===== config.mk =====
export PLATFORM = ihp-sg13g2
export DESIGN_NAME = ex_issue_stage
export DESIGN_NICKNAME = d
export VERILOG_FILES = /design/src/rtl/ex_issue_stage.sv
export SDC_FILE = /design/constraint.sdc
export NUM_CORES = 1
export LEC_CHECK = 0
export ABC_CLOCK_PERIOD_IN_PS = 2580
export BUFFER_PORTS_ARGS = -buffer_cell sg13g2_buf_1
export CAP_MARGIN = 40
export CORE_UTILIZATION = 45
export CTS_CLUSTER_DIAMETER = 100
export DETAILED_ROUTE_END_ITERATION = 10
export PLACE_DENSITY = 0.71
export SYNTH_ARGS = -nofsm -noshare
export SYNTH_HDL_FRONTEND = slang
export SYNTH_SLANG_ARGS = --single-unit

===== constraint.sdc =====
create_clock -name clk_i -period 2.58 [get_ports clk_i]
set_input_delay 0.516 -clock clk_i [delete_from_list [all_inputs] [get_ports clk_i]]
set_output_delay 0.516 -clock clk_i [all_outputs]
set_load 0.005 [all_outputs]

===== src/rtl/ex_issue_stage.sv =====
// Execute-issue pipeline register: holds one decoded instruction, forwards
// MEM/WB results into its operands and presents ALU inputs downstream.
module ex_issue_stage #(
  parameter int DATA_WIDTH = 32
) (
  input  logic                  clk_i,
  input  logic                  rst_ni,
  input  logic                  in_valid_i,
  output logic                  in_ready_o,
  input  logic [DATA_WIDTH-1:0] pc_i,
  input  logic [DATA_WIDTH-1:0] rs1_data_i,
  input  logic [DATA_WIDTH-1:0] rs2_data_i,
  input  logic [DATA_WIDTH-1:0] imm_i,
  input  logic [4:0]            rs1_addr_i,
  input  logic [4:0]            rs2_addr_i,
  input  logic [4:0]            rd_addr_i,
  input  logic [3:0]            alu_ctrl_i,
  input  logic                  op1_sel_i,
  input  logic                  op2_sel_i,
  input  logic                  reg_write_i,
  input  logic                  flush_i,
  input  logic                  out_ready_i,
  input  logic                  mem_reg_write_i,
  input  logic [4:0]            mem_rd_addr_i,
  input  logic [DATA_WIDTH-1:0] mem_result_i,
  input  logic                  wb_reg_write_i,
  input  logic [4:0]            wb_rd_addr_i,
  input  logic [DATA_WIDTH-1:0] wb_result_i,
  output logic                  out_valid_o,
  output logic [3:0]            ALUCtrl_o,
  output logic [DATA_WIDTH-1:0] ALUop1_o,
  output logic [DATA_WIDTH-1:0] ALUop2_o,
  output logic [DATA_WIDTH-1:0] store_data_o,
  output logic [4:0]            rd_addr_o,
  output logic                  reg_write_o
);

  logic                  vld_q, vld_d;
  logic [DATA_WIDTH-1:0] pc_q, pc_d, rs1_q, rs1_d, rs2_q, rs2_d, imm_q, imm_d;
  logic [4:0]            rs1a_q, rs1a_d, rs2a_q, rs2a_d, rda_q, rda_d;
  logic [3:0]            alu_q, alu_d;
  logic                  s1_q, s1_d, s2_q, s2_d, rw_q, rw_d;
  logic                  load;
  logic                  wb_hit1, wb_hit2;
  logic [DATA_WIDTH-1:0] fwd1, fwd2;

  assign in_ready_o = flush_i | ~vld_q | out_ready_i;
  assign load       = in_valid_i & in_ready_o & ~flush_i;

  assign wb_hit1 = wb_reg_write_i && (wb_rd_addr_i != 5'd0) && (wb_rd_addr_i == rs1a_q);
  assign wb_hit2 = wb_reg_write_i && (wb_rd_addr_i != 5'd0) && (wb_rd_addr_i == rs2a_q);

  always_comb begin
    vld_d  = vld_q;
    pc_d   = pc_q;
    rs1_d  = rs1_q;
    rs2_d  = rs2_q;
    imm_d  = imm_q;
    rs1a_d = rs1a_q;
    rs2a_d = rs2a_q;
    rda_d  = rda_q;
    alu_d  = alu_q;
    s1_d   = s1_q;
    s2_d   = s2_q;
    rw_d   = rw_q;
    if (flush_i) begin
      vld_d = 1'b0;
    end else if (load) begin
      vld_d  = 1'b1;
      pc_d   = pc_i;
      rs1_d  = rs1_data_i;
      rs2_d  = rs2_data_i;
      imm_d  = imm_i;
      rs1a_d = rs1_addr_i;
      rs2a_d = rs2_addr_i;
      rda_d  = rd_addr_i;
      alu_d  = alu_ctrl_i;
      s1_d   = op1_sel_i;
      s2_d   = op2_sel_i;
      rw_d   = reg_write_i;
    end else if (out_ready_i) begin
      vld_d = 1'b0;
    end else if (vld_q) begin
      // Stalled: absorb WB writes now, since WB will have retired before we issue.
      if (wb_hit1) rs1_d = wb_result_i;
      if (wb_hit2) rs2_d = wb_result_i;
    end
  end

  always_ff @(posedge clk_i or negedge rst_ni) begin
    if (!rst_ni) begin
      vld_q  <= 1'b0;
      pc_q   <= '0;
      rs1_q  <= '0;
      rs2_q  <= '0;
      imm_q  <= '0;
      rs1a_q <= '0;
      rs2a_q <= '0;
      rda_q  <= '0;
      alu_q  <= '0;
      s1_q   <= 1'b0;
      s2_q   <= 1'b0;
      rw_q   <= 1'b0;
    end else begin
      vld_q  <= vld_d;
      pc_q   <= pc_d;
      rs1_q  <= rs1_d;
      rs2_q  <= rs2_d;
      imm_q  <= imm_d;
      rs1a_q <= rs1a_d;
      rs2a_q <= rs2a_d;
      rda_q  <= rda_d;
      alu_q  <= alu_d;
      s1_q   <= s1_d;
      s2_q   <= s2_d;
      rw_q   <= rw_d;
    end
  end

  // MEM is younger than WB, so it wins; x0 never forwards.
  always_comb begin
    if (mem_reg_write_i && (mem_rd_addr_i != 5'd0) && (mem_rd_addr_i == rs1a_q)) fwd1 = mem_result_i;
    else if (wb_hit1) fwd1 = wb_result_i;
    else              fwd1 = rs1_q;
    if (mem_reg_write_i && (mem_rd_addr_i != 5'd0) && (mem_rd_addr_i == rs2a_q)) fwd2 = mem_result_i;
    else if (wb_hit2) fwd2 = wb_result_i;
    else              fwd2 = rs2_q;
  end

  assign out_valid_o  = vld_q;
  assign ALUCtrl_o    = alu_q;
  assign rd_addr_o    = rda_q;
  assign reg_write_o  = rw_q & vld_q;
  assign ALUop1_o     = s1_q ? pc_q : fwd1;
  assign ALUop2_o     = s2_q ? imm_q : fwd2;
  assign store_data_o = fwd2;

endmodule


===== ihp-sg13g2_excerpts/config.mk =====
# From ihp-sg13g2/config.mk (excerpt)
# A value set with ?= is a default, which the design's own settings replace.
export DONT_USE_CELLS += \
sg13g2_lgcp_1 \
sg13g2_sighold \
sg13g2_slgcp_1 \
sg13g2_dfrbp_2
export MIN_ROUTING_LAYER    ?= Metal2
export MAX_ROUTING_LAYER    ?= Metal5

===== ihp-sg13g2_excerpts/tech.lef =====
# From ihp-sg13g2/lef/sg13g2_tech.lef (excerpt)
LAYER Metal2
  TYPE ROUTING ;
  DIRECTION VERTICAL ;
  PITCH 0.48 ;
  WIDTH 0.20 ;
END Metal2
LAYER Metal3
  TYPE ROUTING ;
  DIRECTION HORIZONTAL ;
  PITCH 0.42 ;
  WIDTH 0.20 ;
END Metal3
LAYER Metal4
  TYPE ROUTING ;
  DIRECTION VERTICAL ;
  PITCH 0.48 ;
  WIDTH 0.20 ;
END Metal4
LAYER Metal5
  TYPE ROUTING ;
  DIRECTION HORIZONTAL ;
  PITCH 0.42 ;
  WIDTH 0.20 ;
END Metal5
# From ihp-sg13g2/lef/sg13g2_stdcell.lef (excerpt)
SITE CoreSite
  CLASS CORE ;
  SIZE 0.48 BY 3.78 ;
END CoreSite

===== ihp-sg13g2_excerpts/setRC.tcl =====
# From ihp-sg13g2/setRC.tcl (excerpt)
# kohm/um and pF/um, for estimates until the routed wires are extracted.
set_layer_rc -layer Metal2 -resistance 2.53519E-03 -capacitance 1.69121E-04
set_layer_rc -layer Metal3 -resistance 1.54329E-03 -capacitance 1.82832E-04
set_layer_rc -layer Metal4 -resistance 6.31424E-04 -capacitance 1.66454E-04
set_layer_rc -layer Metal5 -resistance 6.84051E-04 -capacitance 8.57431E-05
set_wire_rc -signal -resistance 2.07259E-03 -capacitance 1.73072E-04
set_wire_rc -clock -resistance 2.48603E-03 -capacitance 1.44812E-04

===== ihp-sg13g2_excerpts/cells.lib =====
/* Excerpt of the cell library that the flow read, with its values unchanged. It holds, for a
   selection of cell families, the type with the most instances after synthesis (run 1). It also
   covers part of the worst setup path after synthesis (run 1). Some of that path's arcs have their
   delay table, with only the index points near the path's slews and loads. Where several tables fit
   an arc's edges, the slowest sets its delay; tables that set no delay on this path are left out.
   The other tables are samples, cut to their first index points. Everything else is left out. */
/* ihp-sg13g2/lib/sg13g2_stdcell_typ_1p20V_25C.lib */
library (sg13g2_stdcell_typ_1p20V_25C) {
  delay_model : table_lookup;
  capacitive_load_unit (1,pf);
  leakage_power_unit : "1pW";
  time_unit : "1ns";
  voltage_unit : "1V";
  input_threshold_pct_fall : 50;
  input_threshold_pct_rise : 50;
  nom_temperature : 25;
  nom_voltage : 1.2;
  output_threshold_pct_fall : 50;
  output_threshold_pct_rise : 50;
  slew_lower_threshold_pct_fall : 20;
  slew_lower_threshold_pct_rise : 20;
  slew_upper_threshold_pct_fall : 80;
  slew_upper_threshold_pct_rise : 80;
  operating_conditions (sg13g2_stdcell_typ_1p20V_25C) {
    process : 1;
    temperature : 25;
    voltage : 1.2;
  }
  power_lut_template (POWER_7x7ds1) {
    variable_1 : input_transition_time;
    variable_2 : total_output_net_capacitance;
  }
  lu_table_template (TIMING_DELAY_7x7ds1) {
    variable_1 : input_net_transition;
    variable_2 : total_output_net_capacitance;
  }
  power_lut_template (passive_POWER_7x1ds1) {
    variable_1 : input_transition_time;
  }
  cell (sg13g2_a21o_2) {
    area : 14.5152;
    pin (X) {
      direction : "output";
      function : "((A1*A2)+B1)";
      timing () {
        related_pin : "A2";
        timing_sense : positive_unate;
        timing_type : combinational;
        when : "!B1";
        cell_rise (TIMING_DELAY_7x7ds1) {
          index_1 ("0.0186, 0.0966, 0.174");
          index_2 ("0.001, 0.0468");
          values ( \
            "0.0900747, 0.167416", \
            "0.124156, 0.202096", \
            "0.149722, 0.229063" \
          );
        }
      }
    }
    pin (A1) {
      direction : "input";
      capacitance : 0.00289873;
    }
    pin (A2) {
      direction : "input";
      capacitance : 0.00289238;
    }
    pin (B1) {
      direction : "input";
      capacitance : 0.00274853;
    }
  }
  cell (sg13g2_a21oi_1) {
    area : 9.072;
    cell_leakage_power : 114.477;
    pin (Y) {
      direction : "output";
      function : "!((A1*A2)+B1)";
    }
    pin (A1) {
      direction : "input";
      capacitance : 0.00301392;
    }
    pin (A2) {
      direction : "input";
      capacitance : 0.00304949;
    }
    pin (B1) {
      direction : "input";
      capacitance : 0.00287829;
    }
  }
  cell (sg13g2_a22oi_1) {
    area : 10.8486;
    pin (Y) {
      direction : "output";
      function : "!((A1*A2)+(B1*B2))";
      timing () {
        related_pin : "B1";
        timing_sense : negative_unate;
        timing_type : combinational;
        when : "(A1 * !A2)";
        cell_fall (TIMING_DELAY_7x7ds1) {
          index_1 ("0.0186, 0.0966, 0.174");
          index_2 ("0.001, 0.0234");
          values ( \
            "0.0392895, 0.132523", \
            "0.0650739, 0.169775", \
            "0.0807496, 0.201356" \
          );
        }
      }
    }
    pin (A1) {
      direction : "input";
      capacitance : 0.00310361;
    }
    pin (A2) {
      direction : "input";
      capacitance : 0.00309569;
    }
    pin (B1) {
      direction : "input";
      capacitance : 0.00303787;
    }
    pin (B2) {
      direction : "input";
      capacitance : 0.00301539;
    }
  }
  cell (sg13g2_buf_4) {
    area : 14.5152;
    pin (X) {
      direction : "output";
      function : "A";
      timing () {
        related_pin : "A";
        timing_sense : positive_unate;
        timing_type : combinational;
        cell_fall (TIMING_DELAY_7x7ds1) {
          index_1 ("0.0186, 0.0966");
          index_2 ("0.001, 0.0936, 0.156");
          values ( \
            "0.0624446, 0.126646, 0.162059", \
            "0.0998451, 0.165055, 0.200625" \
          );
        }
      }
    }
    pin (A) {
      direction : "input";
      capacitance : 0.00370215;
    }
  }
  cell (sg13g2_buf_8) {
    area : 23.5872;
    pin (X) {
      direction : "output";
      function : "A";
      timing () {
        related_pin : "A";
        timing_sense : positive_unate;
        timing_type : combinational;
        cell_rise (TIMING_DELAY_7x7ds1) {
          index_1 ("0.174, 0.3294");
          index_2 ("0.001, 0.1872");
          values ( \
            "0.118276, 0.194256", \
            "0.153844, 0.234287" \
          );
        }
      }
    }
    pin (A) {
      direction : "input";
      capacitance : 0.00856578;
    }
  }
  cell (sg13g2_dfrbpq_1) {
    area : 48.9888;
    cell_leakage_power : 510.516;
    pin (Q) {
      direction : "output";
      function : "IQ";
    }
    pin (CLK) {
      direction : "input";
      capacitance : 0.00276968;
      internal_power () {
        rise_power (passive_POWER_7x1ds1) {
          index_1 ("0.0186, 0.0966");
          values ( \
            "0.0110468, 0.0106605" \
          );
        }
      }
    }
    pin (D) {
      direction : "input";
      capacitance : 0.00141962;
    }
    pin (RESET_B) {
      direction : "input";
      capacitance : 0.00508666;
    }
    ff (IQ,IQN) {
      clear : "RESET_B'";
      clocked_on : "CLK";
      next_state : "D";
    }
  }
  cell (sg13g2_inv_1) {
    area : 5.4432;
    cell_leakage_power : 63.0032;
    pin (Y) {
      direction : "output";
      function : "!(A)";
    }
    pin (A) {
      direction : "input";
      capacitance : 0.00286745;
    }
  }
  cell (sg13g2_mux2_1) {
    area : 18.144;
    cell_leakage_power : 246.339;
    pin (X) {
      direction : "output";
      function : "(!S*A0)+(S*A1)";
      timing () {
        related_pin : "A0";
        timing_sense : positive_unate;
        timing_type : combinational;
        cell_fall (TIMING_DELAY_7x7ds1) {
          index_1 ("0.0186, 0.0966");
          index_2 ("0.001, 0.0234");
          values ( \
            "0.0971854, 0.171616", \
            "0.128783, 0.204304" \
          );
        }
      }
      internal_power () {
        related_pin : "S";
        rise_power (POWER_7x7ds1) {
          index_1 ("0.0186, 0.0966");
          index_2 ("0.001, 0.0234, 0.039");
          values ( \
            "0.00907677, 0.00945737, 0.00948487", \
            "0.00898543, 0.00934673, 0.00940513" \
          );
        }
      }
    }
    pin (A0) {
      direction : "input";
      capacitance : 0.00278055;
    }
    pin (A1) {
      direction : "input";
      capacitance : 0.00288461;
    }
    pin (S) {
      direction : "input";
      capacitance : 0.00505031;
    }
  }
  cell (sg13g2_nor4_2) {
    area : 21.7728;
    pin (Y) {
      direction : "output";
      function : "!(A+B+C+D)";
      timing () {
        related_pin : "B";
        timing_sense : negative_unate;
        timing_type : combinational;
        cell_rise (TIMING_DELAY_7x7ds1) {
          index_1 ("0.0186, 0.0966");
          index_2 ("0.001, 0.0468, 0.078");
          values ( \
            "0.106402, 0.381209, 0.565723", \
            "0.131772, 0.407908, 0.592791" \
          );
        }
      }
    }
    pin (A) {
      direction : "input";
      capacitance : 0.00575888;
    }
    pin (B) {
      direction : "input";
      capacitance : 0.00571716;
    }
    pin (C) {
      direction : "input";
      capacitance : 0.00567206;
    }
    pin (D) {
      direction : "input";
      capacitance : 0.00553397;
    }
  }
  cell (sg13g2_o21ai_1) {
    area : 9.072;
    cell_leakage_power : 126.64;
    pin (Y) {
      direction : "output";
      function : "!((A1+A2)*B1)";
    }
    pin (A1) {
      direction : "input";
      capacitance : 0.00337155;
    }
    pin (A2) {
      direction : "input";
      capacitance : 0.0033406;
    }
    pin (B1) {
      direction : "input";
      capacitance : 0.00320963;
    }
  }
  cell (sg13g2_xor2_1) {
    area : 14.5152;
    pin (X) {
      direction : "output";
      function : "(A^B)";
      timing () {
        related_pin : "A";
        timing_sense : positive_unate;
        timing_type : combinational;
        when : "!B";
        cell_fall (TIMING_DELAY_7x7ds1) {
          index_1 ("0.0186, 0.0966, 0.174");
          index_2 ("0.001, 0.0234");
          values ( \
            "0.0876569, 0.14919", \
            "0.116582, 0.179129", \
            "0.136023, 0.200303" \
          );
        }
      }
    }
    pin (A) {
      direction : "input";
      capacitance : 0.00574527;
    }
    pin (B) {
      direction : "input";
      capacitance : 0.00513561;
    }
  }
}

Cells and area after synthesis (run 1), for the excerpt's cell types
instances and area
  cell                           count  area (µm²)
  a21oi_1                        157    1424.3
  dfrbpq_1                       151    7397.3
  mux2_1                         118    2141.0
  inv_1                          101    549.8
  a22oi_1                        96     1041.5
  o21ai_1                        95     861.8
  a21o_2                         30     435.5
  buf_4                          10     145.2
  xor2_1                         10     145.2
  buf_8                          3      70.8
  nor4_2                         1      21.8
  types not in the excerpt (13)  405    3708.6
  all cells                      1177   17942.6

Cell delays on the worst setup path before layout (run 1)
No wires, ideal clock.

launch
  kind = input -> output
  input arrival = 0.5160 ns

arcs
  cell     timing arc  edges         input slew (ns)  output load (pF)  arc delay (ns)
  xor2_1   A to X      fall to fall  0.0000           0.0036            0.0877
  buf_4    A to X      fall to fall  0.0500           0.0185            0.0897
  nor4_2   B to Y      fall to rise  0.0301           0.0318            0.2952
  buf_8    A to X      rise to rise  0.3227           0.0292            0.1645
  a21o_2   A2 to X     rise to rise  0.0417           0.0062            0.1089
  a22oi_1  B1 to Y     rise to fall  0.0324           0.0077            0.0725
  mux2_1   A0 to X     fall to fall  0.0774           0.0050            0.1344

end of the path
  data arrival time = 1.4690 ns
  data required time = 2.0640 ns
  slack = 0.5950 ns

==> impl.org, run 1 <==
** Layout
- Across the whole layout, storage elements account for 7400 µm².
- Cells with a size suffix above 1 make up approximately 6.4% of the layout.
- The count of cells in the finished layout, fillers not included, comes to 1685.
- The repair_antennas step left the layout with diodes totalling 0.
- Post-layout utilization of the core :: slightly below 60%
- Post-layout nets :: 1909
- After filler insertion, the fill cell instance count of the layout stands at 2140.
- Final instance area :: 22700 µm²
- Relative to the synthesized area, the layout overhead comes to 26.8%.
- Total area of multi-input combinational cells :: 8970 µm²

** Placed design
- Input/output buffers :: 338
- Timing analysis after detailed placement gives a worst setup slack of 0.0853 ns.
- Number of cells after detailed placement :: 1624
- The placed instances occupy a cell area of 21100 µm².
- HPWL after detailed placement :: roughly 46000 µm
- The congestion estimate from routability-driven global placement came to roughly 0.54.

** Clocking
- Counting every sink on the clock net gives 151.
- TritonCTS clock tree :: done
- Clock transition at the register clock pins on the worst setup and hold paths after CTS :: ~0.020 ns
- Hold buffers post-CTS :: 0
- Maximum root-to-sink buffer count :: 3
- Number of clock buffers inserted by TritonCTS :: 49
- Worst-skew pair later-pin latency :: 0.37 ns
- Root buffer selected by CTS :: buf_8
- H-Tree Level Count :: 5

** Synthesis
- The most used flip-flop cell after synthesis is dfrbpq_1.
- Ranked by total cell area, the synthesized netlist is headed by dfrbpq_1 41%, mux2_1 12%, a21oi_1 7.9%.
- List of most frequent post-synthesis cells :: 157 x a21oi_1, 151 x dfrbpq_1, 118 x mux2_1, 101 x inv_1, 96 x a22oi_1
- Summed over all instances, the cell type with the most area after synthesis is dfrbpq_1.
- Count of yosys warnings during synthesis :: 1
- Number of standard cells after synthesis :: 1177
- Netlist area before placement :: 17900 µm²
- A synthesized cell averages 15.2 µm².
- Synthesized netlist net count :: roughly 1400
- Sequential cells were found to cover 41.2% of the synthesized design area.
- The synthesized design devotes to its leading area cell type 41.2% of total area.
- Distinct cell type count of the synthesized netlist :: 24
- Dominant cell by count in the synthesized netlist :: a21oi_1
- After synthesis the netlist holds a flip-flop and latch count of 151.

** STA
- The final count of hold timing violations is 0.
- Final worst path period share :: 95.3%
- WHS :: 0.306 ns
- The max-fanout violation count is 1.
- Max-slew violations :: 0
- The worst path needs 2.46 ns of the cycle, external delays included.
- Final setup violation count :: 0
- Achievable clock frequency :: 0.407 GHz
- Final setup TNS :: 0 ns
- At the pin with the least slew margin, the transition time is 0.362 ns.
- Setup repair after global routing missed its margin :: no
- Final setup margin :: 0.120 ns
- Slew HR :: 85.6%
- Clock skew on the completed layout was measured at 0.00990 ns.

** Worst hold path
- Hold_sp :: rs1_q[7]
- Hold endpoint :: rs1_q[7]
- The worst hold path was traced through 2 stages.
- In this run the worst hold path is classified as reg2reg.

** Run status
- The flow ran to the end, but the final reports show violations.
- The final reports fail on fanout limit.

** Critical path
- CP Data Arrival Time :: 1.94 ns
- For this run, the slowest stage of the critical path takes roughly 0.28 ns.
- Reg-to-Reg Start :: rs1a_q[3]
- In this run the critical register-to-register path is captured at rs1_q[15].
- The cell family contributing the most delay on the critical path is buffers and inverters.
- WP buf/inv :: 5
- Along the worst path, the maximum fanout reaches 8.
- R2r worst-path depth :: 8
- CP startpoint kind :: input port
- Critical path class :: in2out
- CP endpoint kind :: output pin
- Most frequent cell on the critical path :: buf_1
- Standard cell with the maximum stage delay on the critical path :: nor4_1
- Required time of the critical path :: approximately 2.1 ns
- For flop-to-flop paths, the worst setup slack is 0.92 ns.
- The critical path goes through buf_1, xor2_1, buf_4, buf_1, buf_1, nor4_1, a22oi_1, a22oi_1, mux2_1, buf_1.

** Global routing
- The via count of the first global-routing pass was 10726.
- Summed over all layers, the global routing overflow is 0.
- The first global-routing pass estimated 78500 µm of wire.
- In the global route stage, overall resource usage came out at 12.7%.
- Largest net degree at the start of global routing :: 17
- The initial antenna violation count was 0.

** Power and ir drop
- VDD IR-drop max :: 0.00643 V
- Leakage dissipation :: between 1000 and 1500 nW
- Power density over cell area :: approximately 360 nW/µm²
- Summing internal, switching and leakage power gives 8.23 mW.

** Die
- From left edge to right edge, the die measures around 230 µm.
- Total number of placement rows :: 52
- Number of tap cells inserted :: 0
- The floorplan step defined a core boundary enclosing between 30000 and 40000 µm².
- For this configuration, the core starts out at a cell density of between 40% and 50%.
- The die is 235 µm tall.
- The die covers 55100 µm².
- In this run the count of I/O pins placed on the die edge is roughly 340.

** Run
- Across the run, the number of max-cap violations was 0.

** Routing
- For this run, design rule violations remaining after detail routing come to 0.
- Final wirelength :: 54000 µm
- In this run the remaining antenna-violating nets after routing total 0.
- The first routing iteration left about 790 violations.
- WL per Instance :: 32.1 µm
- Using the TritonRoute via totals, the vias-per-cell ratio works out to 6.27.
- The first TritonRoute pass finished after 5 iterations.
- The detailed router placed between 10000 and 15000 vias in this run.
## placed cells by master, fill, tap and decap left out, types with 17 or more instances in the layout
| cell type | instances |
|---|---|
| buf_8 | 37 |
| a21o_2 | 30 |
| nand2_1 | 71 |
| nand2b_1 | 65 |
| a21o_1 | 35 |
| o21ai_1 | 95 |
| buf_2 | 17 |
| and2_1 | 39 |
| inv_1 | 110 |
| a22oi_1 | 96 |
| dfrbpq_1 | 151 |
| a21oi_1 | 157 |
| buf_1 | 547 |
| mux2_1 | 118 |
| nor4_1 | 65 |
## repair_timing
action / CTS / global route
endpoints found under the setup margin: 0 / 8
setup buffers: 0 / 3
resized for setup: 0 / 2
## worst max-delay path by stage
stage | start | end | depth (start not counted)
floorplan | wb_rd_addr_i[0] | ALUop2_o[11] | 7
global placement | wb_rd_addr_i[0] | ALUop2_o[8] | 8
detailed placement | wb_rd_addr_i[0] | ALUop2_o[9] | 8
CTS | wb_rd_addr_i[0] | ALUop2_o[9] | 8
global route | rs2a_q[3] | ALUop2_o[3] | 9
finish | wb_rd_addr_i[0] | ALUop2_o[5] | 10
## registers in the layout (all words and copies together), names as in the netlist
register,count
imm_q,32
pc_q,32
rs1_q,32
rs2_q,32
rd_addr_o,5
rs1a_q,5
rs2a_q,5
ALUCtrl_o,4
out_valid_o,1
rw_q,1
s1_q,1
s2_q,1
## layer usage
metal	part of all wire [%]	routed length, µm	up-vias	global-route usage, %
Metal5	0	0	-	0
Metal4	4.7	2540	2	0.0870
Metal3	47	25500	363	21.5
Metal2	48	25900	4884	29.8
Metal1	-	-	5308	-
## cell families after synthesis
| group | count (synthesis) | synth area share (%) |
|---|---|---|
| AOI/OAI and AO/OA | 418 | 23.9 |
| xor gates and xnor gates | 16 | 1.29 |
| buffers and inverters | 223 | 8.92 |
| DFF | 151 | 41.2 |
| muxes | 118 | 11.9 |
| and+or+nand+nor | 251 | 12.8 |
## layout make-up
type	instances	share of cell area [%]
inverters	101	2.42
clock buffers	49	6.61
multi-input cells	803	39.4
flip-flops and latches	151	32.5
clock inverters	9	0.215
repair buffers	572	18.8
## power breakdown
| part | internal, mW | total, mW | switching [mW] |
|---|---|---|---|
| Sequential | 3.58 | 3.74 | 0.157 |
| Combinational | 0.824 | 1.79 | 0.966 |
| Clock | 1.85 | 2.71 | 0.857 |
| Total | 6.25 | 8.23 | 1.98 |
## worst min-delay path, stage by stage, from the launching register on
cell      delay [ns]
dfrbpq_1        0.19
nand2_1         0.04
a21oi_1         0.05
(Power assumes the default switching activity.)
==> inputs of run 2 (changes only) <==
- GPL_TIMING_DRIVEN: unset -> 0
==> impl.org, run 2 (synthesized netlist as in run 1, its figures left out) <==
** Power and ir drop
- Power density over cell area :: between 300 and 400 nW/µm²
- VDD IR-drop max :: 0.0142 V
- Leakage dissipation :: roughly 1100 nW

** Routing
- Iteration-0 DRC Markers :: between 800 and 900
- Detailed routing inserted a total of 11246 vias.
- After detailed routing, the Metal3 layer carries roughly 27000 µm of wire.
- After detailed routing, the Metal4 layer carries 5860 µm of wire.
- Final wirelength :: 61100 µm
- WL per Instance :: 35.8 µm
- Number of detailed-route iterations in the first pass :: 4
- Residual DRC :: 0
- Average via count per standard cell :: 6.58
- The detailed router put a total of 28400 µm of wire on Metal2.
- Post-route antenna net violation count :: 0

** STA
- Setup repair after global routing could not meet its margin everywhere.
- Headroom to the max-slew limit came out at 84.9%.
- Number of failing hold endpoints at the final stage :: 0
- On the final layout, the worst clock skew is 0.00604 ns.
- Final setup violation count :: 0
- Worst Tran Pin Value :: 0.379 ns
- Clock period minus worst slack :: around 2.5 ns
- Based on the critical path, the design can be clocked at up to 0.396 GHz.
- Max-slew violations :: 0
- Final worst path period share :: 97.9%
- Final setup TNS :: 0 ns
- Max-fanout violation count :: 1

** Die
- Area of the placeable core :: 39200 µm²
- After floorplanning, the core was divided into 52 placement rows.
- From bottom edge to top edge, the die measures 235 µm.
- The flow inserted 0 tap cells.
- Pin placement for this block handled 339 I/O pins.
- The floorplan step defined a die boundary enclosing 55100 µm².
- Initial cell density of the core :: between 40 and 50%
- From left edge to right edge, the die measures between 200 and 250 µm.

** Critical path
- Highest net fanout along the worst path :: 8
- For the worst setup path, the data required time is 2.06 ns.
- The worst setup path is launched from an input port.
- The worst register-to-register path has a depth of 8.
- Critical path origin :: wb_rd_addr_i[0]
- The endpoint identified for the worst register-to-register timing path is rs1a_q[4].
- The critical path is of the in2out type.
- CP Data Arrival Time :: 2.01 ns
- The worst setup path is captured at an output pin.
- For flop-to-flop paths, the worst setup slack is 0.72 ns.
- Reg-to-Reg Start :: out_valid_o

** Clocking
- In this run, CTS created clock tree buffers numbering 49.
- TritonCTS built the clock tree.
- For this design, the sink count on the clock tree is 151.
- Clock transition at the register clock pins on the worst setup and hold paths after CTS :: 0.03 ns
- Worst-skew pair later-pin latency :: 0.37 ns
- Root buffer selected by CTS :: buf_8
- Maximum root-to-sink buffer count :: 3
- In this run the number of H-tree levels came out at 5.

** Worst hold path
- Hold WC Path Type :: reg2reg
- Hold endpoint :: rs1_q[6]
- Counting instances, the worst hold path has a depth of 2.
- The worst hold path begins at rs1_q[6].

** Run status
- The checks that failed: fanout limit.
- Status :: complete, but fails checks

** Global routing
- Antenna violations before repair :: 0
- Number of global-route vias before repair :: around 11000
- Largest net degree at the start of global routing :: 17
- The first global-routing pass estimated 86400 µm of wire.
- GRT Overall Usage :: 14.2%
- The total overflow left after global routing is 0.

** Layout
- Leading cell types in the layout, fill and taps excluded :: 536 x buf_1, 152 x a21oi_1, 150 x dfrbpq_1
- Area taken by flip-flops and latches :: 7400 µm²
- The repair_antennas step left the layout with diodes totalling 0.
- Post-layout nets :: 1932
- Total area of multi-input combinational cells :: 9040 µm²
- Share of layout cells above drive strength 1 :: 8.90%
- Post-layout utilization of the core :: 59.3%
- Most common library cell in the layout ignoring fill and taps :: buf_1
- The area growth from synthesis to layout is 29.3%.
- Final instance area :: 23200 µm²
- Filler Cell Count :: 2159

** Placed design
- At the end of routability-driven placement, the weighted congestion stood at 0.530.
- Once placement finished, the instance area stood at 21300 µm².
- HPWL after detailed placement :: 51100 µm
- The count of buffers added on input and output ports is around 340.

** Run
- Max-cap violations in this run came to 0.
run 2: per-layer routing:
layer	part of all wire [%]	vias to the layer above	GRT usage [%]
Metal4	9.6	6	1.21
Metal3	44	661	22.3
Metal2	46	5237	34.8
Metal1	-	5342	-
Metal5	0.049	-	0
run 2: through the flow:
step / std cells / worst slack [ns] / power, mW / hold WS, ns
floorplan: 1177 / 0.595 / 4.79 / 0.280
global placement: 1514 / -1.95 / 5.50 / 0.290
detailed placement: 1639 / -0.226 / 5.61 / 0.296
CTS: 1703 / -0.00851 / 8.34 / 0.305
global route: 1708 / -0.00733 / 8.72 / 0.295
finish: 1708 / 0.0533 / 8.41 / 0.304
run 2: layout make-up:
type,count,area share [%]
multi-input cells,803,39.0
inverters,101,2.37
clock buffers,49,6.48
clock inverters,9,0.211
plain buffers,120,4.59
flip-flops and latches,151,31.9
repair buffers,475,15.5
run 2: report_power, final:
group | internal, mW | total (mW) | switching (mW)
Combinational | 0.884 | 1.97 | 1.08
Clock | 1.85 | 2.72 | 0.866
Sequential | 3.58 | 3.73 | 0.152
Total | 6.31 | 8.41 | 2.10
run 2: how the worst max path moves through the flow:
stage	slack [ns]	end	cells after the start
4_1_cts	-0.009	ALUop2_o[10]	11
3_3_place_gp	-1.95	ALUCtrl_o[1]	1
5_1_grt	-0.007	ALUop2_o[16]	9
2_1_floorplan	0.60	ALUop2_o[11]	7
6_report	0.05	ALUop2_o[19]	10
3_5_place_dp	-0.23	ALUop2_o[18]	12
run 2: timing repair:
action                                  CTS  global route
resized for setup                        15            35
pin swaps                                 7             6
endpoints found under the setup margin   46            65
endpoints found under the hold margin     0             0
hold buffers                              0             0
setup buffers                             6             1
run 2: critical path, cell delays in order:
cell	delay (ns)
buf_1	0.10
xor2_1	0.13
buf_4	0.12
buf_1	0.09
buf_1	0.16
nor4_1	0.35
a22oi_1	0.16
a22oi_1	0.17
mux2_1	0.14
buf_1	0.07
